==> src/rtl/alu_datapath_multi_pkg.sv <==
// alu_datapath_multi_pkg: opcode, operand-select, flag-index and FSM-state definitions
package alu_datapath_multi_pkg;
  localparam logic [3:0] OP_ADD  = 4'h0;
  localparam logic [3:0] OP_SUB  = 4'h1;
  localparam logic [3:0] OP_AND  = 4'h2;
  localparam logic [3:0] OP_OR   = 4'h3;
  localparam logic [3:0] OP_XOR  = 4'h4;
  localparam logic [3:0] OP_NOT  = 4'h5;
  localparam logic [3:0] OP_SHL  = 4'h6;
  localparam logic [3:0] OP_SHR  = 4'h7;
  localparam logic [3:0] OP_ASR  = 4'h8;
  localparam logic [3:0] OP_ROL  = 4'h9;
  localparam logic [3:0] OP_ROR  = 4'hA;
  localparam logic [3:0] OP_PASS = 4'hB;
  localparam logic [3:0] OP_MUL  = 4'hC;
  localparam logic [3:0] OP_ADC  = 4'hD;
  localparam logic [3:0] OP_CMP  = 4'hE;
  localparam logic [1:0] CU_HOLD = 2'b00;
  localparam logic [1:0] CU_R    = 2'b01;
  localparam logic [1:0] CU_DMEM = 2'b10;
  localparam logic [1:0] CU_IR   = 2'b11;
  localparam int FZ = 3;
  localparam int FN = 2;
  localparam int FC = 1;
  localparam int FV = 0;
  typedef enum logic {ST_IDLE, ST_MUL} state_e;
endpackage

==> src/rtl/alu_datapath_multi_alu_core.sv <==
// alu_core: single-cycle combinational ALU producing result, next flags and write enables
module alu_core
  import alu_datapath_multi_pkg::*;
#(
  parameter int WIDTH = 8
) (
  input  logic [WIDTH-1:0] a,
  input  logic [WIDTH-1:0] b,
  input  logic [3:0]       op,
  input  logic [3:0]       flags_i,
  output logic [WIDTH-1:0] res,
  output logic [3:0]       flags_o,
  output logic             wr_r,
  output logic             wr_f
);
  logic [WIDTH:0] sum;
  logic [WIDTH:0] diff;
  logic           c;
  logic           v;
  always_comb begin
    sum  = {1'b0, a} + {1'b0, b} + {{WIDTH{1'b0}}, (op == OP_ADC) & flags_i[FC]};
    diff = {1'b0, a} - {1'b0, b};
    res  = a;
    c    = flags_i[FC];
    v    = 1'b0;
    wr_r = 1'b1;
    wr_f = 1'b1;
    case (op)
      OP_ADD, OP_ADC: begin
        res = sum[WIDTH-1:0];
        c   = sum[WIDTH];
        v   = (a[WIDTH-1] == b[WIDTH-1]) && (sum[WIDTH-1] != a[WIDTH-1]);
      end
      OP_SUB, OP_CMP: begin
        res  = diff[WIDTH-1:0];
        c    = ~diff[WIDTH];
        v    = (a[WIDTH-1] != b[WIDTH-1]) && (diff[WIDTH-1] != a[WIDTH-1]);
        wr_r = (op == OP_SUB);
      end
      OP_AND:  res = a & b;
      OP_OR:   res = a | b;
      OP_XOR:  res = a ^ b;
      OP_NOT:  res = ~a;
      OP_SHL: begin
        res = {a[WIDTH-2:0], 1'b0};
        c   = a[WIDTH-1];
      end
      OP_SHR: begin
        res = {1'b0, a[WIDTH-1:1]};
        c   = a[0];
      end
      OP_ASR: begin
        res = {a[WIDTH-1], a[WIDTH-1:1]};
        c   = a[0];
      end
      OP_ROL: begin
        res = {a[WIDTH-2:0], a[WIDTH-1]};
        c   = a[WIDTH-1];
      end
      OP_ROR: begin
        res = {a[0], a[WIDTH-1:1]};
        c   = a[0];
      end
      OP_PASS: res = b;
      default: begin
        wr_r = 1'b0;
        wr_f = 1'b0;
      end
    endcase
    flags_o     = '0;
    flags_o[FZ] = ~|res;
    flags_o[FN] = res[WIDTH-1];
    flags_o[FC] = c;
    flags_o[FV] = v;
  end
endmodule

==> src/rtl/alu_datapath_multi.sv <==
// alu_datapath_multi: A/B/R register datapath around alu_core with a shift-add multi-cycle multiplier
module alu_datapath_multi
  import alu_datapath_multi_pkg::*;
#(
  parameter int WIDTH  = 8,
  parameter int MUL_EN = 1
) (
  input  logic             clk,
  input  logic             reset_alu_datapath_n,
  input  logic [WIDTH-1:0] dmem_data,
  input  logic [WIDTH-1:0] ir_operand,
  input  logic [1:0]       cu_A,
  input  logic [1:0]       cu_B,
  input  logic [3:0]       opcode,
  input  logic             RER,
  output logic [WIDTH-1:0] R,
  output logic [3:0]       flags,
  output logic             busy,
  output logic             done
);
  localparam int CW = $clog2(WIDTH + 1);
  state_e           state_q, state_d;
  logic [WIDTH-1:0] a_q, a_d, b_q, b_d, r_q, r_d, mplier_q, mplier_d;
  logic [3:0]       flags_q, flags_d;
  logic             done_q, done_d;
  logic [CW-1:0]    cnt_q, cnt_d;
  logic [2*WIDTH-1:0] mcand_q, mcand_d, acc_q, acc_d, mul_sum;
  logic [WIDTH-1:0] core_res;
  logic [3:0]       core_flags;
  logic             core_wr_r, core_wr_f;
  alu_core #(.WIDTH(WIDTH)) u_core (
    .a       (a_q),
    .b       (b_q),
    .op      (opcode),
    .flags_i (flags_q),
    .res     (core_res),
    .flags_o (core_flags),
    .wr_r    (core_wr_r),
    .wr_f    (core_wr_f)
  );
  function automatic logic [WIDTH-1:0] pick(input logic [1:0] cu, input logic [WIDTH-1:0] cur);
    return cu == CU_R ? r_q : cu == CU_DMEM ? dmem_data : cu == CU_IR ? ir_operand : cur;
  endfunction
  always_comb begin
    a_d      = a_q;
    b_d      = b_q;
    r_d      = r_q;
    flags_d  = flags_q;
    state_d  = state_q;
    done_d   = 1'b0;
    cnt_d    = cnt_q;
    mcand_d  = mcand_q;
    mplier_d = mplier_q;
    acc_d    = acc_q;
    mul_sum  = acc_q + (mplier_q[0] ? mcand_q : '0);
    if (state_q == ST_IDLE) begin
      a_d = pick(cu_A, a_q);
      b_d = pick(cu_B, b_q);
      if (RER && opcode == OP_MUL && MUL_EN != 0) begin
        state_d  = ST_MUL;
        cnt_d    = '0;
        mcand_d  = {{WIDTH{1'b0}}, a_q};
        mplier_d = b_q;
        acc_d    = '0;
      end else if (RER) begin
        r_d     = core_wr_r ? core_res : r_q;
        flags_d = core_wr_f ? core_flags : flags_q;
        done_d  = 1'b1;
      end
    end else begin
      // one partial product per cycle; the last step writes back straight from the adder
      acc_d    = mul_sum;
      mcand_d  = mcand_q << 1;
      mplier_d = mplier_q >> 1;
      cnt_d    = cnt_q + CW'(1);
      if (cnt_q == CW'(WIDTH - 1)) begin
        state_d     = ST_IDLE;
        r_d         = mul_sum[WIDTH-1:0];
        flags_d[FZ] = ~|mul_sum[WIDTH-1:0];
        flags_d[FN] = mul_sum[WIDTH-1];
        flags_d[FC] = |mul_sum[2*WIDTH-1:WIDTH];
        flags_d[FV] = |mul_sum[2*WIDTH-1:WIDTH];
        done_d      = 1'b1;
      end
    end
  end
  always_ff @(posedge clk or negedge reset_alu_datapath_n) begin
    if (!reset_alu_datapath_n) begin
      state_q  <= ST_IDLE;
      a_q      <= '0;
      b_q      <= '0;
      r_q      <= '0;
      flags_q  <= '0;
      done_q   <= 1'b0;
      cnt_q    <= '0;
      mcand_q  <= '0;
      mplier_q <= '0;
      acc_q    <= '0;
    end else begin
      state_q  <= state_d;
      a_q      <= a_d;
      b_q      <= b_d;
      r_q      <= r_d;
      flags_q  <= flags_d;
      done_q   <= done_d;
      cnt_q    <= cnt_d;
      mcand_q  <= mcand_d;
      mplier_q <= mplier_d;
      acc_q    <= acc_d;
    end
  end
  assign R     = r_q;
  assign flags = flags_q;
  assign busy  = (state_q == ST_MUL);
  assign done  = done_q;
endmodule
==> config.mk <==
export PLATFORM = ihp-sg13g2
export DESIGN_NAME = alu_datapath_multi
export DESIGN_NICKNAME = d
export VERILOG_FILES = /design/src/rtl/alu_datapath_multi_pkg.sv /design/src/rtl/alu_datapath_multi_alu_core.sv /design/src/rtl/alu_datapath_multi.sv
export SDC_FILE = /design/constraint.sdc
export NUM_CORES = 1
export LEC_CHECK = 0
export ABC_AREA = 1
export BUFFER_PORTS_ARGS = -buffer_cell sg13g2_buf_2
export CAP_MARGIN = 20
export CORE_UTILIZATION = 50
export DETAILED_ROUTE_END_ITERATION = 10
export GPL_ROUTABILITY_DRIVEN = 0
export GPL_TIMING_DRIVEN = 1
export PLACE_DENSITY = 0.68
export SYNTH_ARGS = -nofsm -noshare
export SYNTH_HDL_FRONTEND = slang
export SYNTH_SLANG_ARGS = --single-unit
==> constraint.sdc <==
create_clock -name clk -period 3.3 [get_ports clk]
set_clock_uncertainty 0.05 [all_clocks]
set_input_delay 0.99 -clock clk [delete_from_list [all_inputs] [get_ports clk]]
set_output_delay 0.99 -clock clk [all_outputs]
set_load 0.005 [all_outputs]
==> ihp-sg13g2_excerpts/config.mk <==
# Excerpt of ihp-sg13g2/config.mk
# A value set with ?= is a default, which the design's own settings replace.
export DONT_USE_CELLS += \
sg13g2_lgcp_1 \
sg13g2_sighold \
sg13g2_slgcp_1 \
sg13g2_dfrbp_2
export MIN_ROUTING_LAYER    ?= Metal2
export MAX_ROUTING_LAYER    ?= Metal5
==> ihp-sg13g2_excerpts/tech.lef <==
# Excerpt of ihp-sg13g2/lef/sg13g2_tech.lef
LAYER Metal2
  TYPE ROUTING ;
  DIRECTION VERTICAL ;
  PITCH 0.48 ;
  WIDTH 0.20 ;
END Metal2
LAYER Metal3
  TYPE ROUTING ;
  DIRECTION HORIZONTAL ;
  PITCH 0.42 ;
  WIDTH 0.20 ;
END Metal3
LAYER Metal4
  TYPE ROUTING ;
  DIRECTION VERTICAL ;
  PITCH 0.48 ;
  WIDTH 0.20 ;
END Metal4
LAYER Metal5
  TYPE ROUTING ;
  DIRECTION HORIZONTAL ;
  PITCH 0.42 ;
  WIDTH 0.20 ;
END Metal5
# Excerpt of ihp-sg13g2/lef/sg13g2_stdcell.lef
SITE CoreSite
  CLASS CORE ;
  SIZE 0.48 BY 3.78 ;
END CoreSite
==> ihp-sg13g2_excerpts/setRC.tcl <==
# Excerpt of ihp-sg13g2/setRC.tcl
# kohm/um and pF/um, for estimates until the routed wires are extracted.
set_layer_rc -layer Metal2 -resistance 2.53519E-03 -capacitance 1.69121E-04
set_layer_rc -layer Metal3 -resistance 1.54329E-03 -capacitance 1.82832E-04
set_layer_rc -layer Metal4 -resistance 6.31424E-04 -capacitance 1.66454E-04
set_layer_rc -layer Metal5 -resistance 6.84051E-04 -capacitance 8.57431E-05
set_wire_rc -signal -resistance 2.07259E-03 -capacitance 1.73072E-04
set_wire_rc -clock -resistance 2.48603E-03 -capacitance 1.44812E-04
==> ihp-sg13g2_excerpts/cells.lib <==
/* Parts of the Liberty data used for synthesis and timing (excerpt, values as in the source).
   Cells: for some kinds of gate, the type with the most total area after synthesis of the first
   run. Some cells of the worst setup path after layout of the first run are included. Delay tables
   are given for some arcs of that path, cut to the rows and columns near its slews and loads. Of an
   arc's conditions, only those that set its delay on the path are kept. Other cells, attributes and
   tables are omitted. */
/* ihp-sg13g2/lib/sg13g2_stdcell_typ_1p20V_25C.lib */
library (sg13g2_stdcell_typ_1p20V_25C) {
  delay_model : table_lookup;
  capacitive_load_unit (1,pf);
  leakage_power_unit : "1pW";
  time_unit : "1ns";
  voltage_unit : "1V";
  input_threshold_pct_fall : 50;
  input_threshold_pct_rise : 50;
  nom_temperature : 25;
  nom_voltage : 1.2;
  output_threshold_pct_fall : 50;
  output_threshold_pct_rise : 50;
  slew_lower_threshold_pct_fall : 20;
  slew_lower_threshold_pct_rise : 20;
  slew_upper_threshold_pct_fall : 80;
  slew_upper_threshold_pct_rise : 80;
  operating_conditions (sg13g2_stdcell_typ_1p20V_25C) {
    process : 1;
    temperature : 25;
    voltage : 1.2;
  }
  lu_table_template (TIMING_DELAY_7x7ds1) {
    variable_1 : input_net_transition;
    variable_2 : total_output_net_capacitance;
  }
  cell (sg13g2_a21oi_1) {
    area : 9.072;
    pin (Y) {
      direction : "output";
      function : "!((A1*A2)+B1)";
      timing () {
        related_pin : "A2";
        timing_sense : negative_unate;
        timing_type : combinational;
        cell_fall (TIMING_DELAY_7x7ds1) {
          index_1 ("0.0186, 0.0966, 0.174");
          index_2 ("0.001, 0.0234, 0.039");
          values ( \
            "0.0437264, 0.138243, 0.202253", \
            "0.0725252, 0.175583, 0.240124", \
            "0.0914559, 0.207923, 0.275062" \
          );
        }
      }
    }
    pin (A1) {
      direction : "input";
      capacitance : 0.00301392;
      rise_capacitance : 0.00298592;
      fall_capacitance : 0.00304192;
    }
    pin (A2) {
      direction : "input";
      capacitance : 0.00304949;
      rise_capacitance : 0.00309582;
      fall_capacitance : 0.00300316;
    }
    pin (B1) {
      direction : "input";
      capacitance : 0.00287829;
      rise_capacitance : 0.0029488;
      fall_capacitance : 0.00280779;
    }
  }
  cell (sg13g2_dfrbpq_1) {
    area : 48.9888;
    cell_leakage_power : 510.516;
    pin (Q) {
      direction : "output";
      function : "IQ";
    }
    pin (CLK) {
      direction : "input";
      capacitance : 0.00276968;
      rise_capacitance : 0.00296935;
      fall_capacitance : 0.00253673;
    }
    pin (D) {
      direction : "input";
      capacitance : 0.00141962;
      rise_capacitance : 0.00140953;
      fall_capacitance : 0.00142972;
    }
    pin (RESET_B) {
      direction : "input";
      capacitance : 0.00508666;
      rise_capacitance : 0.00509659;
      fall_capacitance : 0.00507838;
    }
    ff (IQ,IQN) {
      clear : "RESET_B'";
      clocked_on : "CLK";
      next_state : "D";
    }
  }
  cell (sg13g2_mux2_1) {
    area : 18.144;
    pin (X) {
      direction : "output";
      function : "(!S*A0)+(S*A1)";
      timing () {
        related_pin : "A0";
        timing_sense : positive_unate;
        timing_type : combinational;
        cell_fall (TIMING_DELAY_7x7ds1) {
          index_1 ("0.0186, 0.0966");
          index_2 ("0.001, 0.0234, 0.039");
          values ( \
            "0.0971854, 0.171616, 0.209093", \
            "0.128783, 0.204304, 0.241968" \
          );
        }
      }
    }
    pin (A0) {
      direction : "input";
      capacitance : 0.00278055;
      rise_capacitance : 0.00282301;
      fall_capacitance : 0.00273808;
    }
    pin (A1) {
      direction : "input";
      capacitance : 0.00288461;
      rise_capacitance : 0.0029269;
      fall_capacitance : 0.00284232;
    }
    pin (S) {
      direction : "input";
      capacitance : 0.00505031;
      rise_capacitance : 0.00509659;
      fall_capacitance : 0.00500403;
    }
  }
  cell (sg13g2_nand2_1) {
    area : 7.2576;
    cell_leakage_power : 81.2456;
    pin (Y) {
      direction : "output";
      function : "!(A*B)";
      timing () {
        related_pin : "A";
        timing_sense : negative_unate;
        timing_type : combinational;
        cell_fall (TIMING_DELAY_7x7ds1) {
          index_1 ("0.0186, 0.0966, 0.174, 0.3294");
          index_2 ("0.001, 0.0234, 0.039");
          values ( \
            "0.0301493, 0.124142, 0.187883", \
            "0.0529312, 0.165599, 0.230177", \
            "0.0657727, 0.201198, 0.27019", \
            "0.083334, 0.257155, 0.338092" \
          );
        }
      }
    }
    pin (A) {
      direction : "input";
      capacitance : 0.00288593;
      rise_capacitance : 0.00292764;
      fall_capacitance : 0.00284422;
    }
    pin (B) {
      direction : "input";
      capacitance : 0.00297812;
      rise_capacitance : 0.00309603;
      fall_capacitance : 0.0028602;
    }
  }
  cell (sg13g2_nor3_1) {
    area : 9.072;
    pin (Y) {
      direction : "output";
      function : "!(A+B+C)";
      timing () {
        related_pin : "B";
        timing_sense : negative_unate;
        timing_type : combinational;
        cell_rise (TIMING_DELAY_7x7ds1) {
          index_1 ("0.0966, 0.174");
          index_2 ("0.001, 0.0234");
          values ( \
            "0.0964829, 0.298894", \
            "0.112423, 0.325133" \
          );
        }
      }
    }
    pin (A) {
      direction : "input";
      capacitance : 0.00301098;
      rise_capacitance : 0.00297013;
      fall_capacitance : 0.00305182;
    }
    pin (B) {
      direction : "input";
      capacitance : 0.00302226;
      rise_capacitance : 0.00301265;
      fall_capacitance : 0.00303188;
    }
    pin (C) {
      direction : "input";
      capacitance : 0.00289876;
      rise_capacitance : 0.00297618;
      fall_capacitance : 0.00282134;
    }
  }
  cell (sg13g2_o21ai_1) {
    area : 9.072;
    cell_leakage_power : 126.64;
    pin (Y) {
      direction : "output";
      function : "!((A1+A2)*B1)";
    }
    pin (A1) {
      direction : "input";
      capacitance : 0.00337155;
      rise_capacitance : 0.00346418;
      fall_capacitance : 0.00327892;
    }
    pin (A2) {
      direction : "input";
      capacitance : 0.0033406;
      rise_capacitance : 0.00352754;
      fall_capacitance : 0.00315366;
    }
    pin (B1) {
      direction : "input";
      capacitance : 0.00320963;
      rise_capacitance : 0.00329962;
      fall_capacitance : 0.00311964;
    }
  }
  cell (sg13g2_xnor2_1) {
    area : 14.5152;
    pin (Y) {
      direction : "output";
      function : "!(A^B)";
      timing () {
        related_pin : "B";
        timing_sense : positive_unate;
        timing_type : combinational;
        when : "A";
        cell_fall (TIMING_DELAY_7x7ds1) {
          index_1 ("0.0966, 0.174");
          index_2 ("0.001, 0.0234");
          values ( \
            "0.103958, 0.197621", \
            "0.124748, 0.219568" \
          );
        }
      }
    }
    pin (A) {
      direction : "input";
      capacitance : 0.00562179;
      rise_capacitance : 0.00565498;
      fall_capacitance : 0.0055886;
    }
    pin (B) {
      direction : "input";
      capacitance : 0.00508831;
      rise_capacitance : 0.00510961;
      fall_capacitance : 0.00506701;
    }
  }
}
Use of the excerpt's cells after synthesis of the first run
{"cell": "dfrbpq_1", "count": 74, "area_um2": 3625.2}
{"cell": "nand2_1", "count": 121, "area_um2": 878.2}
{"cell": "o21ai_1", "count": 73, "area_um2": 662.3}
{"cell": "a21oi_1", "count": 46, "area_um2": 417.3}
{"cell": "mux2_1", "count": 12, "area_um2": 217.7}
{"cell": "xnor2_1", "count": 10, "area_um2": 145.2}
{"cell": "nor3_1", "count": 15, "area_um2": 136.1}
{"cell": "types not in the excerpt (23)", "count": 352, "area_um2": 3090.3}
{"cell": "all cells", "count": 703, "area_um2": 9172.2}

Worst setup path after layout of the first run, arc by arc
Extracted parasitics: loads include the wires, and delays are computed at the effective capacitance, not at the whole load.
{"block": "layout_path_start", "path_type": "in2reg", "port_arrival_ns": 0.9900}
{"cell": "buf_2", "arc": "A to X", "edges": "rise to rise", "input_wire_delay_ns": 0.0000, "input_slew_ns": 0.0001, "output_load_pF": 0.0236, "arc_delay_ns": 0.0814, "t_out_ns": 1.0714}
{"cell": "nand2_1", "arc": "A to Y", "edges": "rise to fall", "input_wire_delay_ns": 0.0003, "input_slew_ns": 0.0570, "output_load_pF": 0.0167, "arc_delay_ns": 0.1136, "t_out_ns": 1.1854}
{"cell": "nor3_1", "arc": "B to Y", "edges": "fall to rise", "input_wire_delay_ns": 0.0001, "input_slew_ns": 0.1083, "output_load_pF": 0.0072, "arc_delay_ns": 0.1550, "t_out_ns": 1.3404}
{"cell": "nand2_1", "arc": "A to Y", "edges": "rise to fall", "input_wire_delay_ns": 0.0000, "input_slew_ns": 0.1364, "output_load_pF": 0.0102, "arc_delay_ns": 0.1104, "t_out_ns": 1.4509}
{"cell": "nand2_2", "arc": "A to Y", "edges": "fall to rise", "input_wire_delay_ns": 0.0000, "input_slew_ns": 0.0860, "output_load_pF": 0.0117, "arc_delay_ns": 0.0567, "t_out_ns": 1.5077}
{"cell": "nand2_1", "arc": "A to Y", "edges": "rise to fall", "input_wire_delay_ns": 0.0001, "input_slew_ns": 0.0508, "output_load_pF": 0.0060, "arc_delay_ns": 0.0623, "t_out_ns": 1.5700}
{"cell": "nand2_2", "arc": "A to Y", "edges": "fall to rise", "input_wire_delay_ns": 0.0000, "input_slew_ns": 0.0565, "output_load_pF": 0.0071, "arc_delay_ns": 0.0398, "t_out_ns": 1.6099}
{"cell": "nand2_1", "arc": "A to Y", "edges": "rise to fall", "input_wire_delay_ns": 0.0001, "input_slew_ns": 0.0387, "output_load_pF": 0.0075, "arc_delay_ns": 0.0648, "t_out_ns": 1.6748}
{"cell": "nand2_1", "arc": "A to Y", "edges": "fall to rise", "input_wire_delay_ns": 0.0000, "input_slew_ns": 0.0575, "output_load_pF": 0.0078, "arc_delay_ns": 0.0560, "t_out_ns": 1.7308}
{"cell": "nand2_1", "arc": "A to Y", "edges": "rise to fall", "input_wire_delay_ns": 0.0001, "input_slew_ns": 0.0581, "output_load_pF": 0.0103, "arc_delay_ns": 0.0847, "t_out_ns": 1.8156}
{"cell": "nand2_2", "arc": "A to Y", "edges": "fall to rise", "input_wire_delay_ns": 0.0001, "input_slew_ns": 0.0737, "output_load_pF": 0.0106, "arc_delay_ns": 0.0509, "t_out_ns": 1.8666}
{"cell": "o21ai_1", "arc": "A2 to Y", "edges": "rise to fall", "input_wire_delay_ns": 0.0001, "input_slew_ns": 0.0502, "output_load_pF": 0.0127, "arc_delay_ns": 0.1005, "t_out_ns": 1.9671}
{"cell": "a21oi_1", "arc": "A1 to Y", "edges": "fall to rise", "input_wire_delay_ns": 0.0002, "input_slew_ns": 0.0929, "output_load_pF": 0.0076, "arc_delay_ns": 0.1119, "t_out_ns": 2.0792}
{"cell": "inv_1", "arc": "A to Y", "edges": "rise to fall", "input_wire_delay_ns": 0.0000, "input_slew_ns": 0.0957, "output_load_pF": 0.0034, "arc_delay_ns": 0.0478, "t_out_ns": 2.1270}
{"cell": "nor2_1", "arc": "B to Y", "edges": "fall to rise", "input_wire_delay_ns": 0.0000, "input_slew_ns": 0.0310, "output_load_pF": 0.0077, "arc_delay_ns": 0.0791, "t_out_ns": 2.2062}
{"cell": "a21oi_1", "arc": "B1 to Y", "edges": "rise to fall", "input_wire_delay_ns": 0.0000, "input_slew_ns": 0.0802, "output_load_pF": 0.0153, "arc_delay_ns": 0.0848, "t_out_ns": 2.2910}
{"cell": "xnor2_1", "arc": "B to Y", "edges": "fall to fall", "input_wire_delay_ns": 0.0002, "input_slew_ns": 0.1113, "output_load_pF": 0.0040, "arc_delay_ns": 0.1207, "t_out_ns": 2.4119}
{"cell": "nand2_1", "arc": "A to Y", "edges": "fall to rise", "input_wire_delay_ns": 0.0000, "input_slew_ns": 0.0491, "output_load_pF": 0.0087, "arc_delay_ns": 0.0558, "t_out_ns": 2.4678}
{"cell": "a21oi_1", "arc": "A2 to Y", "edges": "rise to fall", "input_wire_delay_ns": 0.0001, "input_slew_ns": 0.0724, "output_load_pF": 0.0032, "arc_delay_ns": 0.0735, "t_out_ns": 2.5414}
{"cell": "nand2b_1", "arc": "A_N to Y", "edges": "fall to fall", "input_wire_delay_ns": 0.0000, "input_slew_ns": 0.0553, "output_load_pF": 0.0082, "arc_delay_ns": 0.1087, "t_out_ns": 2.6502}
{"cell": "mux2_1", "arc": "A0 to X", "edges": "fall to fall", "input_wire_delay_ns": 0.0001, "input_slew_ns": 0.0647, "output_load_pF": 0.0017, "arc_delay_ns": 0.1182, "t_out_ns": 2.7684}
{"block": "layout_path_end", "arrival_ns": 2.7684, "t_required_ns": 3.4624, "path_slack_ns": 0.6940}

==> results.cfg, run 1 <==
[outcome]
status = finished, violations left
violations = fanout limit

[die]
dieArea_um2 = 29050
taps = 0
die-height_um = 170.5
rows = 35
pin_count = 41
die_x_um = 170.5
core_region_area_um2 = 17840
initial_core_util_pct = 51.41

[logic_synthesis]
yosysTopAreaCell = dfrbpq_1
synth_nets = 730
yosysUniqueCellTypes = 30
mappedNetlistArea_um2 = 9174
syn_inst = 703
synth-seq-cells = 74
syn_area_per_cell_um2 = 13.05
yosysSeqAreaShare_pct = 39.52
synth_top_area_share_pct = 39.52
yosys-top-cells-area = dfrbpq_1 40%, nand2_1 9.6%, o21ai_1 7.2%, inv_1 5.9%, nor2_1 4.9%
ys.warnings.count = 1

[flow_run]
drv_cap = 0

[timing]
finalHoldViolCount = 0
final.min_clock_period_ns = 2.606
tightest_slew_ns = 0.4678
drv_fanout = 1
setup_tns_ns = 0
max_slew_margin_pct = 81.34
rsz0062_at_grt = no
holdWs_ns = 0.2446
fin_crit_sh_pct = 78.97
fmax_mhz = 383.7
report.final.setup_viol = 0
maxSlewViolCount = 0
setup_slack_ns = 0.6940

[layout]
regArea_um2 = 3625
antenna_cells = 0
stdcell_count = 786
mostFrequentLayoutCells = 121 x nand2_1, 106 x inv_1, 74 x dfrbpq_1
final_nets = 809
multi_input_area_um2 = 4741
area_growth_pct = 9.454
num-fill-cells = 1035
final_common_cell = nand2_1
final_area_um2 = 10040
drive_gt1_share_pct = 11.07

[global_route]
grt_pass1_wl_mm = 31.64
antenna_found_initial = 0
grt_max_degree = 17
gr-usage-all-layers_pct = 9.524
first_global_vias = 4994
overflow = 0

[clocking]
cts_setup_buffers = 0
ctsResizeCount = 0
clock_sinks = 74
numCtsBuffers = 17
root_buffer = buf_4
clkLatencyLatePin_ns = 0.33
clockBufferDepth = 2
holdBufCountCts = 0
cts_tree = done
cts_max_level = 4
clkSlewWorstSetupHoldPaths_ns = 0.03

[drt]
ant_nets = 0
vias = 5115
metal4_length_mm = 1.286
drc = 0
wl_per_cell_um = 25.28
wl_metal3_mm = 8.923
drt_first_pass_iters = 5
routed_wl_mm = 19.87
wl_metal2_mm = 9.653
vias_per_cell = 6.508
drtIter0Drc = 382

[setup_path]
arrival_ns = 2.77
worstReg2RegEnd = flags[0]
cp-start-kind = primary input
r2r_start = mplier_q[0]
required_ns = 3.46
critPathKind = primary input to flip-flop
reg2regPathDepth = 24
critPathMaxFanout = 5
crit_path_end_kind = flip-flop
r2r_setup_slack_ns = 0.90

[placement]
dp_cells = 763
place_hpwl_mm = 16.00
place_ws_ns = 0.3842
placed_area_um2 = 9616
io_buffers = 40

[hold_path]
min_to = mcand_q[13]
min_from = mcand_q[13]
whs_path_depth = 2
min_path_type = flip-flop to flip-flop

[pwr]
p_leak_nw = 533.1
peakVddDrop_v = 0.006593
powerDensity_nw_per_um2 = 466.0
==> layout make-up <==
cell class	instances	share of cell area, %
multi-input cells	502	47.22
flip-flops and latches	74	36.10
repair buffers	86	6.957
inverters	101	5.493
clock buffers	17	3.903
clock inverters	6	0.3253
==> layer usage <==
metal / track usage [%] / part of all wire (%) / vias to the layer above
Metal3: 15.00 / 45 / 250
Metal1: - / - / 2588
Metal5: 0 / 0.055 / -
Metal2: 23.51 / 49 / 2273
Metal4: 0.5503 / 6.5 / 4
==> power breakdown <==
part / switching, mW / total, mW / internal, mW
logic: 1.26 / 2.02 / 0.764
registers: 0.232 / 2.04 / 1.80
clock network: 0.253 / 0.623 / 0.370
==> sequential cells by signal, indices dropped and copies added (netlist names) <==
| name | cells |
|---|---|
| acc_q | 16 |
| mcand_q | 16 |
| R | 8 |
| a_q | 8 |
| b_q | 8 |
| mplier_q | 8 |
| cnt_q | 4 |
| flags | 4 |
| busy | 1 |
| done | 1 |
==> worst max path at each step <==
stage | start | slack (ns) | end | depth (start not counted)
after floorplan | opcode[1] | 0.69 | R[7] | 21
after global placement | opcode[2] | 0.42 | R[7] | 21
final | opcode[2] | 0.69 | R[7] | 21
after CTS | opcode[2] | 0.74 | R[7] | 21
after detailed placement | opcode[2] | 0.38 | R[7] | 21
after global routing | opcode[2] | 0.52 | R[7] | 21
==> stage by stage <==
| step | utilization (%) | power [mW] |
|---|---|---|
| 2_1_floorplan | - | 3.496 |
| 3_3_place_gp | 53.89 | 3.992 |
| 3_5_place_dp | 53.89 | 4.045 |
| 4_1_cts | 56.27 | 4.682 |
| 5_1_grt | 56.27 | 5.017 |
| 6_report | 56.27 | 4.679 |
==> synth_stat cells <==
cell / count
nand2_2: 15
dfrbpq_1: 74
a21oi_2: 1
mux2_1: 12
nand4_1: 9
buf_8: 3
nor2_2: 5
inv_2: 1
buf_4: 2
nor2_1: 62
nor2b_2: 4
nor4_1: 3
a221oi_1: 19
nand3_1: 22
nor3_1: 15
nand2b_1: 13
xor2_1: 6
buf_1: 19
inv_1: 100
o21ai_1: 73
nor2b_1: 11
nand2_1: 121
buf_2: 2
a21o_1: 11
xnor2_1: 10
a21oi_1: 46
nor3_2: 3
a22oi_1: 38
and3_1: 1
nand3b_1: 2
==> kinds of logic (layout without fill, tap and decap cells) <==
group / count (synthesis) / in the layout / synth area share [%]
buffers and inverters: 127 / 210 / 8.803
XOR/XNOR: 16 / 16 / 2.532
AND/OR/NAND/NOR: 286 / 286 / 25.81
flip-flops: 74 / 74 / 39.52
multiplexers: 12 / 12 / 2.374
AO/OA/AOI/OAI: 188 / 188 / 20.95
==> critical path: stages <==
cell,delay (ns)
buf_2,0.08
nand2_1,0.11
nor3_1,0.16
nand2_1,0.11
nand2_2,0.06
nand2_1,0.06
nand2_2,0.04
nand2_1,0.06
nand2_1,0.06
nand2_1,0.08
nand2_2,0.05
o21ai_1,0.10
a21oi_1,0.11
inv_1,0.05
nor2_1,0.08
a21oi_1,0.08
xnor2_1,0.12
nand2_1,0.06
a21oi_1,0.07
nand2b_1,0.11
mux2_1,0.12
Power figures use the tool's default switching activity.
==> inputs of run 2 (changes only) <==
Settings changed: PLACE_DENSITY 0.68 to 0.71.
Clock period 3.3 ns to 2.3 ns, I/O delays scaled along.
==> results.cfg, run 2 (synthesis results as in run 1) <==
[clocking]
cts_tree = done
holdBufCountCts = 0
numCtsBuffers = 17
root_buffer = buf_4
clkSlewWorstSetupHoldPaths_ns = 0.03
clockBufferDepth = 2
cts_max_level = 4
clkLatencyLatePin_ns = 0.33
clock_sinks = 74

[die]
rows = 35
die-height_um = 170.5
core_region_area_um2 = 17840
die_x_um = 170.5
taps = 0
pin_count = 41
dieArea_um2 = 29050
initial_core_util_pct = 51.41

[global_route]
grt_pass1_wl_mm = 32.10
gr-usage-all-layers_pct = 9.586
antenna_found_initial = 0
grt_max_degree = 17
first_global_vias = 5234
overflow = 0

[timing]
report.final.setup_viol = 0
maxSlewViolCount = 0
final.min_clock_period_ns = 2.174
tightest_slew_ns = 0.4096
max_slew_margin_pct = 83.67
fmax_mhz = 459.9
finalHoldViolCount = 0
holdWs_ns = 0.2406
fin_crit_sh_pct = 94.53
rsz0062_at_grt = yes
drv_fanout = 1

[pwr]
p_leak_nw = 497.3
peakVddDrop_v = 0.01512
powerDensity_nw_per_um2 = 660.9

[setup_path]
critPathMaxFanout = 7
cp_slowest_cell = dfrbpq_2
arrival_ns = 2.34
cp-start-kind = flip-flop
required_ns = 2.47
cp_common_cell = nand2_2
crit_path_end_kind = flip-flop
cp_cell_sequence = nand3_1, o21ai_1, nand2_2, nand2_2, nand2_2, nand2_2, nand2_2, nand3_1, nand3_1, nand2_2, nand2_2, nand2_2, nand3_1, nand2_2, nand3_1, nand2_2, nand3_1, nand2_1, nor2_2, nor2_2, nand2_2, nor3_2, nor2b_2
cp_slowest_stage_delay_ns = 0.22
cpLargestDelayFamily = simple AND/OR/NAND/NOR gates
critPathKind = flip-flop to flip-flop
worst-path-buf-inv = 0

[hold_path]
min_path_type = flip-flop to flip-flop

[layout]
utilization_pct = 59.47
stdcell_count = 856
final_common_cell = nand2_1
final_area_um2 = 10610
area_growth_pct = 15.68
top_regs = acc_q: 16 flops, mcand_q: 16 flops
mostFrequentLayoutCells = 117 x nand2_1, 114 x buf_1, 106 x inv_1
num-fill-cells = 1033
antenna_cells = 0
drive_gt1_share_pct = 12.15
final_nets = 879

[drt]
drtIter0Drc = 423
ant_nets = 0
wl_per_cell_um = 23.79
drt_first_pass_iters = 5
drc = 0
routed_wl_mm = 20.36
vias_per_cell = 6.383
vias = 5464

[placement]
place_hpwl_mm = 16.03
dp_cells = 809
placed_area_um2 = 9965
io_buffers = 40

[outcome]
status = finished, violations left
violations = fanout limit

[flow_run]
drv_cap = 0
-- run 2: cell types whose count changed in the layout (fill, tap and decap cells not counted), sizes merged --
| cell | change |
|---|---|
| buf | +70 |
-- run 2: worst paths after layout --
check                                      from           to  slack (ns)  cells past startpoint
setup / recovery                    mplier_q[0]     flags[1]        0.13                     23
hold / removal                      mcand_q[11]  mcand_q[11]        0.24                      2
setup reg to reg                    mplier_q[0]     flags[1]        0.13                     23
hold reg to reg                     mcand_q[11]  mcand_q[11]        0.24                      2
max in group asynchronous  reset_alu_datapath_n         R[6]        1.07                      3
min in group asynchronous  reset_alu_datapath_n       a_q[7]        0.56                      1
-- run 2: layout make-up --
type                            instances  area (um^2)  area share, %
Inverter                              101        551.6          5.197
Clock inverter                          6        32.66         0.3077
Multi-Input combinational cell        502         4786          45.10
Sequential cell                        74         3636          34.26
Clock buffer                           17        391.9          3.693
Timing Repair Buffer                  156         1214          11.44
-- run 2: through the flow --
step	total power [mW]	setup slack, ns	setup TNS (ns)
floorplan	5.017	0.02006	0
global placement	5.815	-0.1070	-0.4961
detailed placement	5.884	-0.1706	-0.7771
CTS	6.778	0.09451	0
global route	7.512	-0.06061	-0.1867
finish	7.013	0.1258	0
-- run 2: where the power goes --
part | internal (mW) | switching [mW] | total, mW
logic | 1.29 | 1.91 | 3.20
clock network | 0.531 | 0.338 | 0.869
registers | 2.60 | 0.351 | 2.95
total | 4.42 | 2.60 | 7.01
-- run 2: worst reg2reg max path: stages, from the launching register on --
cell and delay [ns]:
dfrbpq_2 0.22, nand3_1 0.10, o21ai_1 0.18, nand2_2 0.09, nand2_2 0.05, nand2_2 0.05, nand2_2 0.05, nand2_2 0.05
nand3_1 0.05, nand3_1 0.12, nand2_2 0.06, nand2_2 0.05, nand2_2 0.04, nand3_1 0.13, nand2_2 0.06, nand3_1 0.11
nand2_2 0.06, nand3_1 0.12, nand2_1 0.07, nor2_2 0.04, nor2_2 0.07, nand2_2 0.08, nor3_2 0.11, nor2b_2 0.04
-- run 2: timing repair --
item	4_1_cts	5_1_grt
setup endpoints to repair	0	7
gates resized for setup	0	15
setup buffers	0	24
-- run 2: per-layer routing --
metal	track usage [%]	share of wire (%)	routed length (um)
Metal2	23.33	48	9702
Metal4	0.3302	7.4	1510
Metal5	0	0.29	59
Metal3	15.52	45	9092
==> inputs of run 3 (changes only) <==
Settings changed: ABC_AREA 1 to default, PLACE_DENSITY 0.71 to 0.69, SETUP_SLACK_MARGIN from default to 0.5.
==> results.cfg, run 3 <==
[timing]
report.final.setup_viol = 0
fin_crit_sh_pct = 87.92
maxSlewViolCount = 0
finalHoldViolCount = 0
max_slew_margin_pct = 80.81
drv_fanout = 1
fmax_mhz = 494.5
tightest_slew_ns = 0.4812
final.min_clock_period_ns = 2.022
rsz0062_at_grt = yes
setup_slack_ns = 0.2777

[pwr]
p_total_mw = 7.728
p_leak_nw = 697.6
peakVddDrop_v = 0.005815
powerDensity_nw_per_um2 = 535.4

[logic_synthesis]
yosysUniqueCellTypes = 41
yosysTopAreaCell = dfrbpq_1
synth.most_common_cell = o21ai_1
ys.flop_type = dfrbpq_1
ys.warnings.count = 1
synth_nets = 1002
synth_top_area_share_pct = 29.19
yosys-top-cells-area = dfrbpq_1 29%, o21ai_1 9.1%, nand2_1 7.2%, a21oi_1 5.3%, a22oi_1 4.9%
synthTopCellsByCount = 125 x o21ai_1, 123 x nand2_1, 74 x dfrbpq_1
syn_inst = 975
synth-seq-cells = 74
syn_area_per_cell_um2 = 12.74
mappedNetlistArea_um2 = 12420
yosysSeqAreaShare_pct = 29.19

[setup_path]
crit_path_end_kind = flip-flop
required_ns = 2.43
reg2regPathDepth = 18
cp-start-kind = primary input
critPathKind = primary input to flip-flop
critPathMaxFanout = 4
arrival_ns = 2.15

[drt]
ant_nets = 0
drtIter0Drc = 628
wl_per_cell_um = 26.32
vias_per_cell = 6.722
drt_first_pass_iters = 5
routed_wl_mm = 29.71
vias = 7589
drc = 0

[layout]
area_growth_pct = 16.22
mostFrequentLayoutCells = 145 x buf_1, 125 x o21ai_1, 122 x nand2_1
final_nets = 1152
multi_input_area_um2 = 7746
drive_gt1_share_pct = 14.35
top_regs = acc_q: 16 flops, mcand_q: 16 flops
num-fill-cells = 1370
final_common_cell = buf_1
antenna_cells = 0
final_area_um2 = 14430
regArea_um2 = 3649

[clocking]
cts_tree = done
numCtsBuffers = 17
clkLatencyLatePin_ns = 0.29
clockBufferDepth = 2
clkSlewWorstSetupHoldPaths_ns = 0.03
clock_sinks = 74
cts_max_level = 4
root_buffer = buf_8

[die]
core_region_area_um2 = 24330
dieArea_um2 = 37100
rows = 41
die-height_um = 192.6
die_x_um = 192.6
initial_core_util_pct = 51.06
pin_count = 41
taps = 0

[placement]
io_buffers = 40
place_hpwl_mm = 22.52
place_ws_ns = -0.02104
placed_area_um2 = 12880

[hold_path]
whs_path_depth = 2
min_path_type = flip-flop to flip-flop

[global_route]
first_global_vias = 7225
grt_max_degree = 17
gr-usage-all-layers_pct = 10.72
overflow = 0
grt_pass1_wl_mm = 46.36
antenna_found_initial = 0

[outcome]
violations = fanout limit
status = finished, violations left

[flow_run]
drv_cap = 0
run 3: cell count changes after synthesis, moves of 20 or more:
cell	before	now
buf_1	19	67
inv_1	100	38
and2_1	0	26
a21oi_1	46	72
nand3_1	22	42
o21ai_1	73	125
run 3: per-layer routing:
metal,routed length [um],global-route usage (%),up-vias
Metal1,-,-,3746
Metal2,14600,26.15,3524
Metal3,13370,17.13,317
Metal4,1732,0.5528,2
Metal5,10,0,-
run 3: logic make-up (layout without fill, tap and decap cells):
group | count (synthesis) | after routing | share of synthesized area [%]
flops | 74 | 74 | 29.19
buf+inv | 141 | 295 | 9.688
xor+xnor | 43 | 43 | 5.026
simple gates | 381 | 381 | 26.32
mux | 34 | 34 | 5.158
compound gates | 302 | 302 | 24.62
run 3: critical path: stages:
cell,delay [ns]
buf_16,0.05
and3_1,0.12
nand3_1,0.08
buf_4,0.10
a221oi_1,0.27
or3_1,0.21
xnor2_1,0.11
a21oi_1,0.09
o21ai_1,0.08
buf_2,0.12
inv_2,0.03
o21ai_1,0.08
mux2_1,0.11
run 3: timing repair:
item	4_1_cts	5_1_grt
resized for setup	45	25
pin swaps	32	31
hold buffers	0	0
setup endpoints to repair	16	23
setup buffers	39	17
run 3: final cells by class:
cell class	count	share of cell area (%)
clock inverters	6	0.2263
inverters	41	1.634
clock buffers	17	5.192
repair buffers	231	14.00
multi-input cells	760	53.66
flip-flops and latches	74	25.28
run 3: worst paths after layout:
| path | startpoint | endpoint | slack [ns] |
|---|---|---|---|
| max in group asynchronous | reset_alu_datapath_n | mplier_q[5] | 1.11 |
| worst max-delay path | opcode[3] | R[5] | 0.28 |
| worst min-delay path | mplier_q[7] | mplier_q[6] | 0.23 |
| worst min register to register | mplier_q[7] | mplier_q[6] | 0.23 |
| worst max register to register | mplier_q[0] | flags[0] | 0.31 |
| min in group asynchronous | reset_alu_datapath_n | acc_q[3] | 0.62 |
run 3: per-stage QoR:
step	hold WS (ns)	setup TNS [ns]	utilization, %	instances
finish	0.2306	0	59.33	1129
global route	0.2409	0	59.33	1129
CTS	0.2179	0	58.39	1112
detailed placement	0.2301	-0.02623	52.95	1050
global placement	0.2236	0	52.95	1050
floorplan	0.2179	0	-	975
run 3: power by group:
part | internal (mW) | switching, mW | total, mW
Clock | 1.05 | 0.447 | 1.49
Combinational | 1.40 | 1.92 | 3.32
Sequential | 2.46 | 0.455 | 2.92
Total | 4.90 | 2.82 | 7.73
